### config.mk
export PLATFORM = asap7
export DESIGN_NAME = anim_sprite_ctrl_flat
export DESIGN_NICKNAME = d
export VERILOG_FILES = /design/src/rtl/anim_sprite_ctrl_pkg.sv /design/src/rtl/anim_sprite_ctrl_if.sv /design/src/rtl/anim_sprite_ctrl_row_scan.sv /design/src/rtl/anim_sprite_ctrl.sv /design/src/flat_wrapper.sv
export SDC_FILE = /design/constraint.sdc
export NUM_CORES = 1
export LEC_CHECK = 0
export BUFFER_PORTS_ARGS = -buffer_cell BUFx2_ASAP7_75t_R
export CAP_MARGIN = 20
export CORE_UTILIZATION = 55
export CORNER = TC
export DETAILED_ROUTE_END_ITERATION = 7
export PLACE_DENSITY = 0.82
export SETUP_SLACK_MARGIN = 30.0
export SLEW_MARGIN = 20
export SYNTH_ARGS = -nofsm -noshare
export SYNTH_HDL_FRONTEND = slang
export SYNTH_HIERARCHICAL = 1
export SYNTH_MINIMUM_KEEP_SIZE = 0
export SYNTH_SLANG_ARGS = --single-unit
### constraint.sdc
# times in ps, capacitances in fF
create_clock -name clk1khz -period 770 [get_ports clk1khz]
set_input_delay 154 -clock clk1khz [delete_from_list [all_inputs] [get_ports clk1khz]]
set_output_delay 154 -clock clk1khz [all_outputs]
set_load 3 [all_outputs]
### src/rtl/anim_sprite_ctrl_pkg.sv
// Shared types and helpers for the sprite animator: FSM states, colour bit
// positions and the column pattern generator.
package anim_pkg;
  typedef enum logic [1:0] {IDLE, RUN, DONE} state_t;

  localparam int COLOR_R  = 1;
  localparam int COLOR_G  = 0;
  localparam int MAX_COLS = 64;

  // SPRITE_W ones; pos 0 sits in the MSBs and each pos step moves right by sw.
  function automatic logic [MAX_COLS-1:0] sprite_pattern(input int pos, input int cols = 8,
                                                          input int sw = 2);
    logic [MAX_COLS-1:0] p;
    p = '0;
    for (int i = 0; i < MAX_COLS; i++)
      if (i >= cols - sw*(pos+1) && i < cols - sw*pos) p[i] = 1'b1;
    return p;
  endfunction
endpackage

### src/rtl/anim_sprite_ctrl_if.sv
// Request/display bundle between button logic, animator and matrix pins.
interface anim_sprite_ctrl_if #(
  parameter int NCH  = 3,
  parameter int COLS = 8,
  parameter int ROWS = 8
);
  logic [NCH-1:0]  req;
  logic            off;
  logic [ROWS-1:0] row;
  logic [COLS-1:0] r;
  logic [COLS-1:0] g;
  logic            busy;
  logic [NCH-1:0]  done;

  modport master (output req, off, input row, r, g, busy, done);
  modport slave  (input req, off, output row, r, g, busy, done);
endinterface

### src/rtl/anim_sprite_ctrl_row_scan.sv
// Row scanner: cycles rows, maps each row to its channel band and drives the
// registered row/colour pins from that channel's sprite position.
module anim_row_scan
  import anim_pkg::*;
#(
  parameter int NCH         = 3,
  parameter int COLS        = 8,
  parameter int ROWS        = 8,
  parameter int SPRITE_W    = 2,
  parameter int ROWS_PER_CH = 2,
  parameter int PW          = 2,
  parameter logic [2*NCH-1:0] CH_COLOR = 6'b11_01_10
) (
  input  logic                clk1khz,
  input  logic                rst,
  input  logic [NCH*PW-1:0]   pos_flat,
  input  logic                off,
  output logic [ROWS-1:0]     row,
  output logic [COLS-1:0]     r,
  output logic [COLS-1:0]     g
);
  localparam int RW = (ROWS > 1) ? $clog2(ROWS) : 1;

  logic [RW-1:0]               cnt;
  logic [NCH-1:0]              inband;
  logic [NCH-1:0][COLS-1:0]    pat;
  logic [COLS-1:0]             r_nxt, g_nxt;

  for (genvar c = 0; c < NCH; c++) begin : g_band
    localparam int BASE = c*(ROWS_PER_CH+1);
    assign inband[c] = (int'(cnt) >= BASE) && (int'(cnt) < BASE + ROWS_PER_CH);
    assign pat[c]    = COLS'(sprite_pattern(int'(pos_flat[c*PW +: PW]), COLS, SPRITE_W));
  end

  // Bands are disjoint, so at most one channel claims the current row.
  always_comb begin
    r_nxt = '0;
    g_nxt = '0;
    for (int i = 0; i < NCH; i++)
      if (inband[i]) begin
        if (CH_COLOR[2*i+COLOR_R]) r_nxt = pat[i];
        if (CH_COLOR[2*i+COLOR_G]) g_nxt = pat[i];
      end
  end

  always_ff @(posedge clk1khz or negedge rst) begin
    if (!rst) begin
      cnt <= '0;
      row <= '1;
      r   <= '0;
      g   <= '0;
    end else begin
      cnt <= (cnt == RW'(ROWS-1)) ? '0 : cnt + 1'b1;
      row <= off ? '1 : ~(ROWS'(1) << cnt);
      r   <= off ? '0 : r_nxt;
      g   <= off ? '0 : g_nxt;
    end
  end
endmodule

### src/rtl/anim_sprite_ctrl.sv
// Multi-channel sprite animator with round-robin play arbitration.
// Define ANIM_QUEUE_EN to queue requests that arrive while a play is running.
module anim_sprite_ctrl
  import anim_pkg::*;
#(
  parameter int NCH         = 3,
  parameter int COLS        = 8,
  parameter int ROWS        = 8,
  parameter int SPRITE_W    = 2,
  parameter int ROWS_PER_CH = 2,
  parameter int STEP_DIV    = 1000,
  parameter logic [2*NCH-1:0] CH_COLOR = {2'b11, 2'b01, 2'b10}
) (
  input  logic               clk1khz,
  input  logic               rst,
  anim_sprite_ctrl_if.slave  bus
);
  localparam int NPOS = COLS / SPRITE_W;
  localparam int PW   = (NPOS > 1) ? $clog2(NPOS) : 1;
  localparam int CW   = (NCH > 1) ? $clog2(NCH) : 1;
  localparam int TW   = $clog2(STEP_DIV);

  state_t                  state, state_nxt;
  logic [NCH-1:0]          req_q, req_q2, edg, acc, pend, clr;
  logic [NCH-1:0][PW-1:0]  pos;
  logic [NCH-1:0]          dir;
  logic [CW-1:0]           act, last, sel;
  logic                    sel_ok, tc, at_end;
  logic [TW-1:0]           tick;
  logic [NCH*PW-1:0]       pos_flat;

  assign edg = bus.off ? '0 : (req_q & ~req_q2);

`ifdef ANIM_QUEUE_EN
  assign acc = edg;
`else
  // Single-slot mode: only an idle, empty arbiter takes a request, lowest index first.
  always_comb begin
    acc = '0;
    if (state == IDLE && pend == '0)
      for (int i = NCH-1; i >= 0; i--)
        if (edg[i]) begin
          acc    = '0;
          acc[i] = 1'b1;
        end
  end
`endif

  always_comb begin
    sel_ok = 1'b0;
    sel    = last;
    for (int i = 1; i <= NCH; i++)
      if (!sel_ok && pend[(int'(last)+i) % NCH]) begin
        sel_ok = 1'b1;
        sel    = CW'((int'(last)+i) % NCH);
      end
  end

  assign tc     = (tick == TW'(STEP_DIV-1));
  assign at_end = dir[act] ? (pos[act] == '0) : (pos[act] == PW'(NPOS-1));
  assign clr    = (state == DONE) ? (NCH'(1) << act) : '0;

  always_comb begin
    state_nxt = state;
    case (state)
      IDLE:    if (sel_ok) state_nxt = RUN;
      RUN:     if (tc && at_end) state_nxt = DONE;
      DONE:    state_nxt = IDLE;
      default: state_nxt = IDLE;
    endcase
  end

  always_ff @(posedge clk1khz or negedge rst) begin
    if (!rst) state <= IDLE;
    else      state <= state_nxt;
  end

  always_ff @(posedge clk1khz or negedge rst) begin
    if (!rst) begin
      req_q  <= '0;
      req_q2 <= '0;
      pend   <= '0;
      pos    <= '0;
      dir    <= '0;
      act    <= '0;
      last   <= CW'(NCH-1);
      tick   <= '0;
    end else begin
      req_q  <= bus.req;
      req_q2 <= req_q;
      // A fresh edge on act in its DONE cycle re-arms pend.
      pend   <= (pend & ~clr) | acc;
      case (state)
        IDLE: if (sel_ok) begin
          act  <= sel;
          tick <= '0;
        end
        RUN: begin
          tick <= tc ? '0 : tick + 1'b1;
          if (tc && !at_end) pos[act] <= dir[act] ? pos[act] - 1'b1 : pos[act] + 1'b1;
        end
        DONE: begin
          dir[act] <= ~dir[act];
          last     <= act;
        end
        default: ;
      endcase
    end
  end

  assign bus.busy = (state == RUN);
  assign bus.done = clr;
  assign pos_flat = pos;

  anim_row_scan #(
    .NCH(NCH), .COLS(COLS), .ROWS(ROWS), .SPRITE_W(SPRITE_W),
    .ROWS_PER_CH(ROWS_PER_CH), .PW(PW), .CH_COLOR(CH_COLOR)
  ) u_scan (
    .clk1khz (clk1khz),
    .rst     (rst),
    .pos_flat(pos_flat),
    .off     (bus.off),
    .row     (bus.row),
    .r       (bus.r),
    .g       (bus.g)
  );
endmodule

### src/flat_wrapper.sv
// flat-port wrapper written by rule: the top's interface ports become plain ports
module anim_sprite_ctrl_flat import anim_pkg::*;
#(
  parameter int NCH         = 3,
  parameter int COLS        = 8,
  parameter int ROWS        = 8,
  parameter int SPRITE_W    = 2,
  parameter int ROWS_PER_CH = 2,
  parameter int STEP_DIV    = 1000,
  parameter logic [2*NCH-1:0] CH_COLOR = {2'b11, 2'b01, 2'b10}
)
  (clk1khz, rst, bus_req, bus_off, bus_row, bus_r, bus_g, bus_busy, bus_done);
  anim_sprite_ctrl_if #(.NCH(NCH), .COLS(COLS), .ROWS(ROWS)) bus_i ();
  input  logic clk1khz;
  input  logic rst;
  input wire logic [$bits(bus_i.req)-1:0] bus_req;
  input wire logic [$bits(bus_i.off)-1:0] bus_off;
  output wire logic [$bits(bus_i.row)-1:0] bus_row;
  output wire logic [$bits(bus_i.r)-1:0] bus_r;
  output wire logic [$bits(bus_i.g)-1:0] bus_g;
  output wire logic [$bits(bus_i.busy)-1:0] bus_busy;
  output wire logic [$bits(bus_i.done)-1:0] bus_done;
  assign bus_i.req = bus_req;
  assign bus_i.off = bus_off;
  assign bus_row = bus_i.row;
  assign bus_r = bus_i.r;
  assign bus_g = bus_i.g;
  assign bus_busy = bus_i.busy;
  assign bus_done = bus_i.done;
  anim_sprite_ctrl #(.NCH(NCH), .COLS(COLS), .ROWS(ROWS), .SPRITE_W(SPRITE_W), .ROWS_PER_CH(ROWS_PER_CH), .STEP_DIV(STEP_DIV), .CH_COLOR(CH_COLOR)) u_core (.clk1khz(clk1khz), .rst(rst), .bus(bus_i));
endmodule
==> impl_metrics.ini, run 1 <==
[power]
p_leak_nw = 35.5
powerDensity_nw_per_um2 = 2010
ir_drop_mv = 0.882

[routing]
final_antenna_net_count = 0
vias = 2785
drt_iter0_markers = 72
drc = 0
wl_per_cell_um = 1.56
finalWirelength_um = 658
first_pass_iters = 2
viasPerCell = 6.62

[yosys]
synth_top_area_share = 0.489
synth_common_cells = DFFASRHQNx1 (53), INVx1 (49), OR3x1 (24)
yosys_warnings = 34
ys_ff_latch = 53
avgSynthCellArea_um2 = 0.145
yosysMostFrequentCell = DFFASRHQNx1
synthTopCellsByArea = DFFASRHQNx1 (49%), INVx1 (5.2%), OR3x1 (5.1%)
synth_flop_cell = DFFASRHQNx1
synth-seq-area-share = 0.489
yosysTopAreaCell = DFFASRHQNx1
async_reset_ff_frac = 1.00
syn_area_um2 = 41.1
synth_cells = 283
synthDistinctLibCells = 38

[clocking]
clock_path_buffers = 2
cts.sinks = 53
cts_setup_buffers = 0
htree_levels = 2
cts-resized-gates = 0
cts_root_buffer = BUFx2
cts_tree = done
clock_latency_ps = 60
hold_buffers = 0
numCtsBuffers = 5
clkTransAtPathRegs_ps = 48

[global_route]
grtUsageTotal = 0.0735
grt_pass1_vias = 2456
grt_pass1_wl_um = 1090
grt-ovfl-total = 0
grt_max_degree = 54

[worst_setup_path]
required_ps = 616
crit_type = flip-flop to output port
cpMostUsedCell = INVx1
critPathTopFamily = buffers and inverters
worstSetupStartpointType = flip-flop
arrival_ps = 317
critPathBufInv = 3
path_cells = INVx1 -> NAND2x1 -> INVx1 -> BUFx2
cpMaxStageDelayCell = DFFASRHQNx1
cp-end-kind = output port
max_stage_delay_ps = 78
path_max_fanout = 12

[timing]
whs_ps = 49.1
setup_violations = 0
max-slew-margin-rel = 0.478
fin_tns_setup_ps = 0
fin_crit_sh = 0.612
hold_viol = 0
fmax_mhz = 2120
fin_crit_ps = 471
rsz0062_at_grt = false
tightest_slew_ps = 167
clock_skew_ps = 7.48
slew_viol_final = 0

[final_layout]
syn2layout_area_growth_pct = 13.8
drive_gt1_frac = 0.242
finalNetCount = 364
antenna_cells = 0

[floorplan]
io_pins = 34
num_rows = 31
die_width_um = 10.6
fp.dieArea_um2 = 113
core_area_um2 = 71.9
die_h_um = 10.6
start_util = 0.572

[placement]
place_congestion = 0.540
portBuffers = 33
hpwl_um = 508

[run_status]
status = complete, no violations

[flow_run]
max-cap-violations = 0

[worst_hold_path]
min_path_type = flip-flop to flip-flop
cells in the final DEF, fill, tap and decap left out, drive strengths merged:
| cell type | n |
|---|---|
| AOI21 | 5 |
| OR4 | 15 |
| AND3 | 7 |
| OAI22 | 4 |
| NOR2 | 8 |
| AND5 | 1 |
| OAI21 | 9 |
| AO21 | 8 |
| AO32 | 3 |
| AO211 | 2 |
| OA211 | 5 |
| INV | 51 |
| OA21 | 17 |
| BUF | 40 |
| AO22 | 3 |
| NOR3 | 3 |
| XOR2 | 2 |
| AND4 | 4 |
| NAND2 | 21 |
| AOI211 | 4 |
| XNOR2 | 1 |
| AND2 | 6 |
| OR3 | 25 |
| TIEHI | 53 |
| AO221 | 3 |
| MAJ | 1 |
| AO31 | 1 |
| DFFASRHQN | 53 |
| OR2 | 4 |
area by class of cell:
type,count,area (µm²)
inverters,49,2.14
clock buffers,6,0.437
tie cells,53,2.32
fillers,405,25.1
flip-flops and latches,53,20.1
well taps,62,1.81
repair buffers,34,2.49
clock inverters,2,0.175
multi-input cells,162,17.3
metal layers:
metal,vias to the layer above,GRT usage,wire length [µm]
M7,-,0,0
M6,0,0,0
M5,0,0.0180,17
M4,23,0.0231,60
M3,171,0.151,337
M2,1542,0.167,242
M1,1049,-,-
worst paths after layout:
check                                            start  cells past startpoint  slack (ps)                    endpoint
setup / recovery           u_core/state[0]$_DFFE_PN0P_                      4         299                    bus_busy
hold / removal               u_core/req_q[2]$_DFF_PN0_                      1          49  u_core/req_q2[2]$_DFF_PN0_
setup reg to reg             u_core/act[0]$_DFFE_PN0P_                      5         424   u_core/pos[3]$_DFFE_PN0P_
hold reg to reg              u_core/req_q[2]$_DFF_PN0_                      1          49  u_core/req_q2[2]$_DFF_PN0_
max in group asynchronous                          rst                      2         561  u_core/last[1]$_DFFE_PN1P_
min in group asynchronous                          rst                      2         130  u_core/req_q2[0]$_DFF_PN0_
per-stage QoR:
| stage | power (mW) | util | setup WS, ps | instances | instance area, µm² |
|---|---|---|---|---|---|
| floorplan | 0.0584 | - | 411 | 334 | 43.3 |
| global placement | 0.0609 | 0.642 | 376 | 413 | 46.2 |
| detailed placement | 0.0610 | 0.642 | 373 | 413 | 46.2 |
| CTS | 0.0945 | 0.651 | 299 | 421 | 46.8 |
| global route | 0.0969 | 0.651 | 283 | 421 | 46.8 |
| finish | 0.0939 | 0.651 | 299 | 421 | 46.8 |
report_power, final:
group          internal, mW  leakage, nW  switching [mW]
clock               0.00925        0.614          0.0258
sequential           0.0529         8.60        0.000245
combinational      0.000952         26.3         0.00481
cells by family after synthesis:
logic type / Yosys count / share of synthesized area
AOI/OAI and AO/OA: 64 / 0.191
xor gates and xnor gates: 3 / 0.0117
adders and majority gates: 1 / 0.00319
buffers and inverters: 66 / 0.0877
DFF: 53 / 0.489
other: 2 / 0.00213
and+or+nand+nor: 94 / 0.215
sequential cells by signal, indices dropped and copies added, names as in the netlist, 4 cells and up:
signal and count:
u_core/pos 6, u_core/u_scan/g 4, u_core/u_scan/row 8, u_core/u_scan/r 4, u_core/tick 10
worst reg2reg max path: cells and delay by family (launching register included):
kind,cells,stage delay (ps)
flops,1,109
compound gates,2,93
simple gates,2,71
buf+inv,1,54
No activity file was read; power rests on OpenSTA's default activity.
==> run 2: changes to the inputs <==
--- a/config.mk
+++ b/config.mk
@@ -5,6 +5,7 @@
 export SDC_FILE = /design/constraint.sdc
 export NUM_CORES = 1
 export LEC_CHECK = 0
+export ABC_AREA = 1
 export BUFFER_PORTS_ARGS = -buffer_cell BUFx2_ASAP7_75t_R
 export CAP_MARGIN = 20
 export CORE_UTILIZATION = 55
==> constraint.sdc (replaced) <==
# times in ps, capacitances in fF
create_clock -name clk1khz -period 480 [get_ports clk1khz]
set_input_delay 96 -clock clk1khz [delete_from_list [all_inputs] [get_ports clk1khz]]
set_output_delay 96 -clock clk1khz [all_outputs]
set_load 3 [all_outputs]
==> run 2 against run 1 <==
Effect of this change:
- setup slack worse by 220 ps
- non-clock buffer count up 1
- wire length up 11%
==> impl_metrics.ini, run 2 <==
[run_status]
status = complete, no violations

[yosys]
yosys_warnings = 34
synth_top_area_share = 0.438
yosysMostFrequentCell = INVx1
synthDistinctLibCells = 35
yosysTopAreaCell = DFFASRHQNx1
ys_ff_latch = 53
avgSynthCellArea_um2 = 0.135
async_reset_ff_frac = 1.00
synthTopCellsByArea = DFFASRHQNx1 (44%), NOR2x1 (6.9%), INVx1 (6.8%)
synth_common_cells = INVx1 (71), DFFASRHQNx1 (53), NOR2x1 (36)
synth_cells = 340
syn_area_um2 = 45.9
synth-seq-area-share = 0.438
synth_flop_cell = DFFASRHQNx1

[final_layout]
register_area_um2 = 20.1
layout_common_cells = INVx1 (71), DFFASRHQNx1 (53), TIEHIx1 (53)
nFillCells = 424
multi_input_area_um2 = 20.7
largest_reg_flops = 10
finalNetCount = 423
top_regs = u_core/tick: 10 flops, u_core/u_scan/row: 8 flops, u_core/pos: 6 flops
drive_gt1_frac = 0.179
final_common_cell = INVx1
regMostFlops = u_core/tick
syn2layout_area_growth_pct = 13.7
antenna_cells = 0

[worst_setup_path]
crit_type = flip-flop to output port
required_ps = 384
rrSetupSlack_ps = 123
r2r_end = u_core/pos[1]$_DFFE_PN0P_
path_max_fanout = 11
r2r-start = u_core/act[0]$_DFFE_PN0P_
worstSetupStartpointType = flip-flop
arrival_ps = 308
reg2reg_depth = 9
cp-end-kind = output port

[clocking]
cts-resized-gates = 0
clkTransAtPathRegs_ps = 49
cts_tree = done
hold_buffers = 0
cts_setup_buffers = 0
cts_root_buffer = BUFx2
htree_levels = 2
cts.sinks = 53
clock_latency_ps = 60
numCtsBuffers = 5
clock_path_buffers = 2

[timing]
fin_crit_ps = 404
setup_violations = 0
max-slew-margin-rel = 0.602
rsz0062_at_grt = false
tightest_slew_ps = 127
clock_skew_ps = 7.29
slew_viol_final = 0
fin_crit_sh = 0.841
fmax_mhz = 2480
hold_viol = 0
fin_tns_setup_ps = 0
whs_ps = 27.0

[routing]
drt_iter0_markers = 47
vias = 2966
viasPerCell = 6.13
drc = 0
first_pass_iters = 3
wl_per_cell_um = 1.51
final_antenna_net_count = 0
finalWirelength_um = 730

[global_route]
grt_pass1_wl_um = 1250
grt-ovfl-total = 0
grtUsageTotal = 0.0760
grt_pass1_vias = 2834
grt_max_degree = 54

[floorplan]
io_pins = 34
core_area_um2 = 80.8
die_width_um = 11.1
die_h_um = 11.1
start_util = 0.568
fp.dieArea_um2 = 124
num_rows = 33

[power]
p_leak_nw = 40.6
ir_drop_mv = 1.22
powerDensity_nw_per_um2 = 3070

[placement]
portBuffers = 33
place_congestion = 0.572
hpwl_um = 571

[worst_hold_path]
holdPathStages = 1
min-delay-start = bus_req[0]
min_path_type = input pin to flip-flop
min_to = u_core/req_q[0]$_DFF_PN0_

[flow_run]
max-cap-violations = 0
run 2: cell count changes after synthesis, moves of 5 or more:
| cell | change |
|---|---|
| OAI21x1 | +9 |
| NAND2x1 | +7 |
| NAND3x1 | +12 |
| INVx1 | +22 |
| XOR2x2 | +5 |
| NOR2x1 | +29 |
| OR3x1 | -12 |
| OA211x2 | -5 |
| OA21x2 | -16 |
| AOI21x1 | +13 |
| OR4x1 | -10 |
run 2: routing by layer:
metal,track usage,wire (µm)
M2,0.156,260
M3,0.171,395
M4,0.0189,51
M5,0.0217,23
M6,0,0
M7,0,0
run 2: layout make-up:
| type | instances | area share |
|---|---|---|
| Clock buffer | 7 | 0.0123 |
| Clock inverter | 1 | 0.00223 |
| Tap cell | 66 | 0.0369 |
| Sequential cell | 53 | 0.385 |
| Tie cell | 53 | 0.0444 |
| Timing Repair Buffer | 35 | 0.0573 |
| Multi-Input combinational cell | 194 | 0.397 |
| Inverter | 75 | 0.0648 |
run 2: where the power goes:
group          switching, mW  leakage [nW]  internal [mW]
logic                0.00801          31.1        0.00274
registers           0.000339          8.60         0.0848
clock network         0.0414         0.870         0.0230
run 2: metrics by stage:
stage / instance area, µm² / power (mW) / instances / utilization / setup slack [ps]
final: 52.2 / 0.160 / 484 / 0.646 / 76.2
after global routing: 52.2 / 0.165 / 484 / 0.646 / 66.7
after CTS: 51.6 / 0.160 / 482 / 0.639 / 76.9
after detailed placement: 50.9 / 0.0976 / 474 / 0.629 / 129
after global placement: 50.9 / 0.0975 / 474 / 0.629 / 143
after floorplan: 48.1 / 0.0936 / 391 / - / 191
run 2: worst max-delay path, stage by stage, from the launching register on:
cell         delay, ps
DFFASRHQNx1        116
NAND2x2             59
NOR2x1              38
BUFx2               34
run 2: how the worst max path moves through the flow:
stage	start	endpoint	cells after the start
after global routing	u_core/act[0]$_DFFE_PN0P_	bus_done[2]	3
after global placement	u_core/act[0]$_DFFE_PN0P_	u_core/pos[4]$_DFFE_PN0P_	9
final	u_core/act[0]$_DFFE_PN0P_	bus_done[2]	3
after floorplan	u_core/act[1]$_DFFE_PN0P_	u_core/pos[1]$_DFFE_PN0P_	10
after detailed placement	u_core/act[0]$_DFFE_PN0P_	u_core/pos[0]$_DFFE_PN0P_	9
after CTS	u_core/act[0]$_DFFE_PN0P_	bus_done[2]	3
run 2: cell families after synthesis:
family,count (synthesis),share of synthesized area
and+or+nand+nor,125,0.271
buffers and inverters,91,0.109
xor gates and xnor gates,10,0.0352
AOI/OAI and AO/OA,59,0.145
DFF,53,0.438
other,2,0.00191
==> run 3: changes to the inputs <==
--- a/config.mk
+++ b/config.mk
@@ -8,10 +8,10 @@
 export ABC_AREA = 1
 export BUFFER_PORTS_ARGS = -buffer_cell BUFx2_ASAP7_75t_R
 export CAP_MARGIN = 20
-export CORE_UTILIZATION = 55
+export CORE_UTILIZATION = 54
 export CORNER = TC
 export DETAILED_ROUTE_END_ITERATION = 7
-export PLACE_DENSITY = 0.82
+export PLACE_DENSITY = 0.83
 export SETUP_SLACK_MARGIN = 30.0
 export SLEW_MARGIN = 20
 export SYNTH_ARGS = -nofsm -noshare
==> constraint.sdc (replaced) <==
# times in ps, capacitances in fF
create_clock -name clk1khz -period 350 [get_ports clk1khz]
set_input_delay 70 -clock clk1khz [delete_from_list [all_inputs] [get_ports clk1khz]]
set_output_delay 70 -clock clk1khz [all_outputs]
set_load 3 [all_outputs]
==> run 3 against run 2 <==
Effect of this change:
- register-to-register slack lost 80 ps
- count of clock-buffer cells in the layout is the same
- final area grew 1.8%
- combinational power is 28% higher
- critical path type unchanged
- critical endpoint is now bus_done[1]
- largest cell class unchanged
==> impl_metrics.ini, run 3 (synthesis gave the netlist of run 2 again) <==
[clocking]
clkTransAtPathRegs_ps = 49
numCtsBuffers = 5
cts_tree = done
htree_levels = 2
clock_path_buffers = 2
cts.sinks = 53
cts_root_buffer = BUFx2
clock_latency_ps = 59

[floorplan]
die_h_um = 11.2
num_rows = 33
fp.dieArea_um2 = 126
start_util = 0.561
io_pins = 34
core_area_um2 = 81.8
die_width_um = 11.2

[timing]
max-slew-margin-rel = 0.549
fin_crit_sh = 0.898
tightest_slew_ps = 144
fin_tns_setup_ps = 0
rsz0062_at_grt = true
fin_crit_ps = 314
fmax_mhz = 3180
setup_violations = 0
slew_viol_final = 0
fin_ws_ps = 35.9
clock_skew_ps = 6.68
hold_viol = 0

[worst_setup_path]
required_ps = 280
rrSetupSlack_ps = 43
r2r-start = u_core/act[1]$_DFFE_PN0P_
r2r_end = u_core/pos[5]$_DFFE_PN0P_
cp-end-kind = output port
reg2reg_depth = 11
arrival_ps = 244
path_cells = BUFx4f -> NOR2x2 -> AND2x2 -> BUFx2
crit_type = flip-flop to output port
path_max_fanout = 10
worstSetupStartpointType = flip-flop
cpMaxStageDelayCell = DFFASRHQNx1
max_stage_delay_ps = 73

[final_layout]
multi_input_area_um2 = 21.1
largest_reg_flops = 10
regMostFlops = u_core/tick
final_core_util = 0.650
layout_common_cells = INVx1 (69), DFFASRHQNx1 (53), TIEHIx1 (53)
final_common_cell = INVx1
register_area_um2 = 20.1
antenna_cells = 0
nFillCells = 440
drive_gt1_frac = 0.211
top_regs = u_core/tick: 10 flops, u_core/u_scan/row: 8 flops, u_core/pos: 6 flops
syn2layout_area_growth_pct = 15.8
finalNetCount = 432

[routing]
vias = 2978
drt_iter0_markers = 88
wl_per_cell_um = 1.45
first_pass_iters = 2
finalWirelength_um = 717
drc = 0
final_antenna_net_count = 0
viasPerCell = 6.04

[placement]
hpwl_um = 559
place_congestion = 0.549
portBuffers = 33
place_ws_ps = 50.1

[global_route]
grt_max_degree = 28
grt-ovfl-total = 0
grtUsageTotal = 0.0737
grt_pass1_vias = 2804
grt_pass1_wl_um = 1210

[power]
powerDensity_nw_per_um2 = 4130
p_leak_nw = 42.8
ir_drop_mv = 1.74
p_total_mw = 0.220

[run_status]
status = complete, no violations

[worst_hold_path]
min_path_type = input pin to flip-flop
holdPathStages = 2
min-delay-start = bus_req[0]
min_to = u_core/req_q[0]$_DFF_PN0_

[flow_run]
max-cap-violations = 0
## run 3: worst max-delay path: cells and delay by family, from the launching register on
| kind | cells | cell delay [ps] |
|---|---|---|
| AND/OR/NAND/NOR | 2 | 51 |
| flip-flops | 1 | 73 |
| buffers and inverters | 2 | 60 |
## run 3: metrics by stage
step | instances | area (µm²) | hold slack [ps]
4_1_cts | 488 | 52.4 | 0.824
2_1_floorplan | 391 | 48.1 | 43.3
6_report | 493 | 53.2 | 20.0
5_1_grt | 493 | 53.2 | 12.9
3_5_place_dp | 477 | 51.2 | 50.3
3_3_place_gp | 477 | 51.2 | 49.1
## run 3: cell type report
cell class / count / area share
Clock buffer: 7 / 0.0121
Timing Repair Buffer: 44 / 0.0672
Sequential cell: 53 / 0.378
Tie cell: 53 / 0.0436
Clock inverter: 1 / 0.00219
Multi-Input combinational cell: 194 / 0.397
Tap cell: 66 / 0.0362
Inverter: 75 / 0.0642
## run 3: where the power goes
part / internal (mW) / leakage, nW / total [mW] / switching, mW
logic: 0.00283 / 33.4 / 0.0138 / 0.0109
registers: 0.116 / 8.60 / 0.117 / 0.000431
clock network: 0.0316 / 0.870 / 0.0891 / 0.0575
total: 0.151 / 42.8 / 0.220 / 0.0689
## run 3: per-layer routing
| layer | wire length [µm] | global-route usage |
|---|---|---|
| M2 | 252 | 0.152 |
| M3 | 385 | 0.165 |
| M4 | 55 | 0.0168 |
| M5 | 22 | 0.0225 |
| M6 | 0 | 0 |
| M7 | 0 | 0 |
## run 3: worst max-delay path by stage
stage | from | to | slack [ps]
after floorplan | u_core/act[1]$_DFFE_PN0P_ | u_core/pos[1]$_DFFE_PN0P_ | 61
after global routing | u_core/act[0]$_DFFE_PN0P_ | bus_done[1] | 27
final | u_core/act[0]$_DFFE_PN0P_ | bus_done[1] | 36
after CTS | u_core/act[0]$_DFFE_PN0P_ | bus_done[1] | 22
after detailed placement | u_core/act[0]$_DFFE_PN0P_ | u_core/pos[3]$_DFFE_PN0P_ | 50
after global placement | u_core/act[0]$_DFFE_PN0P_ | u_core/pos[4]$_DFFE_PN0P_ | 55
## run 3: timing repair
action	CTS	global route
endpoints found under the hold margin	0	3
setup buffers	3	2
hold buffers	0	3
setup endpoints to repair	3	6
resized for setup	5	7
pin swaps	0	1
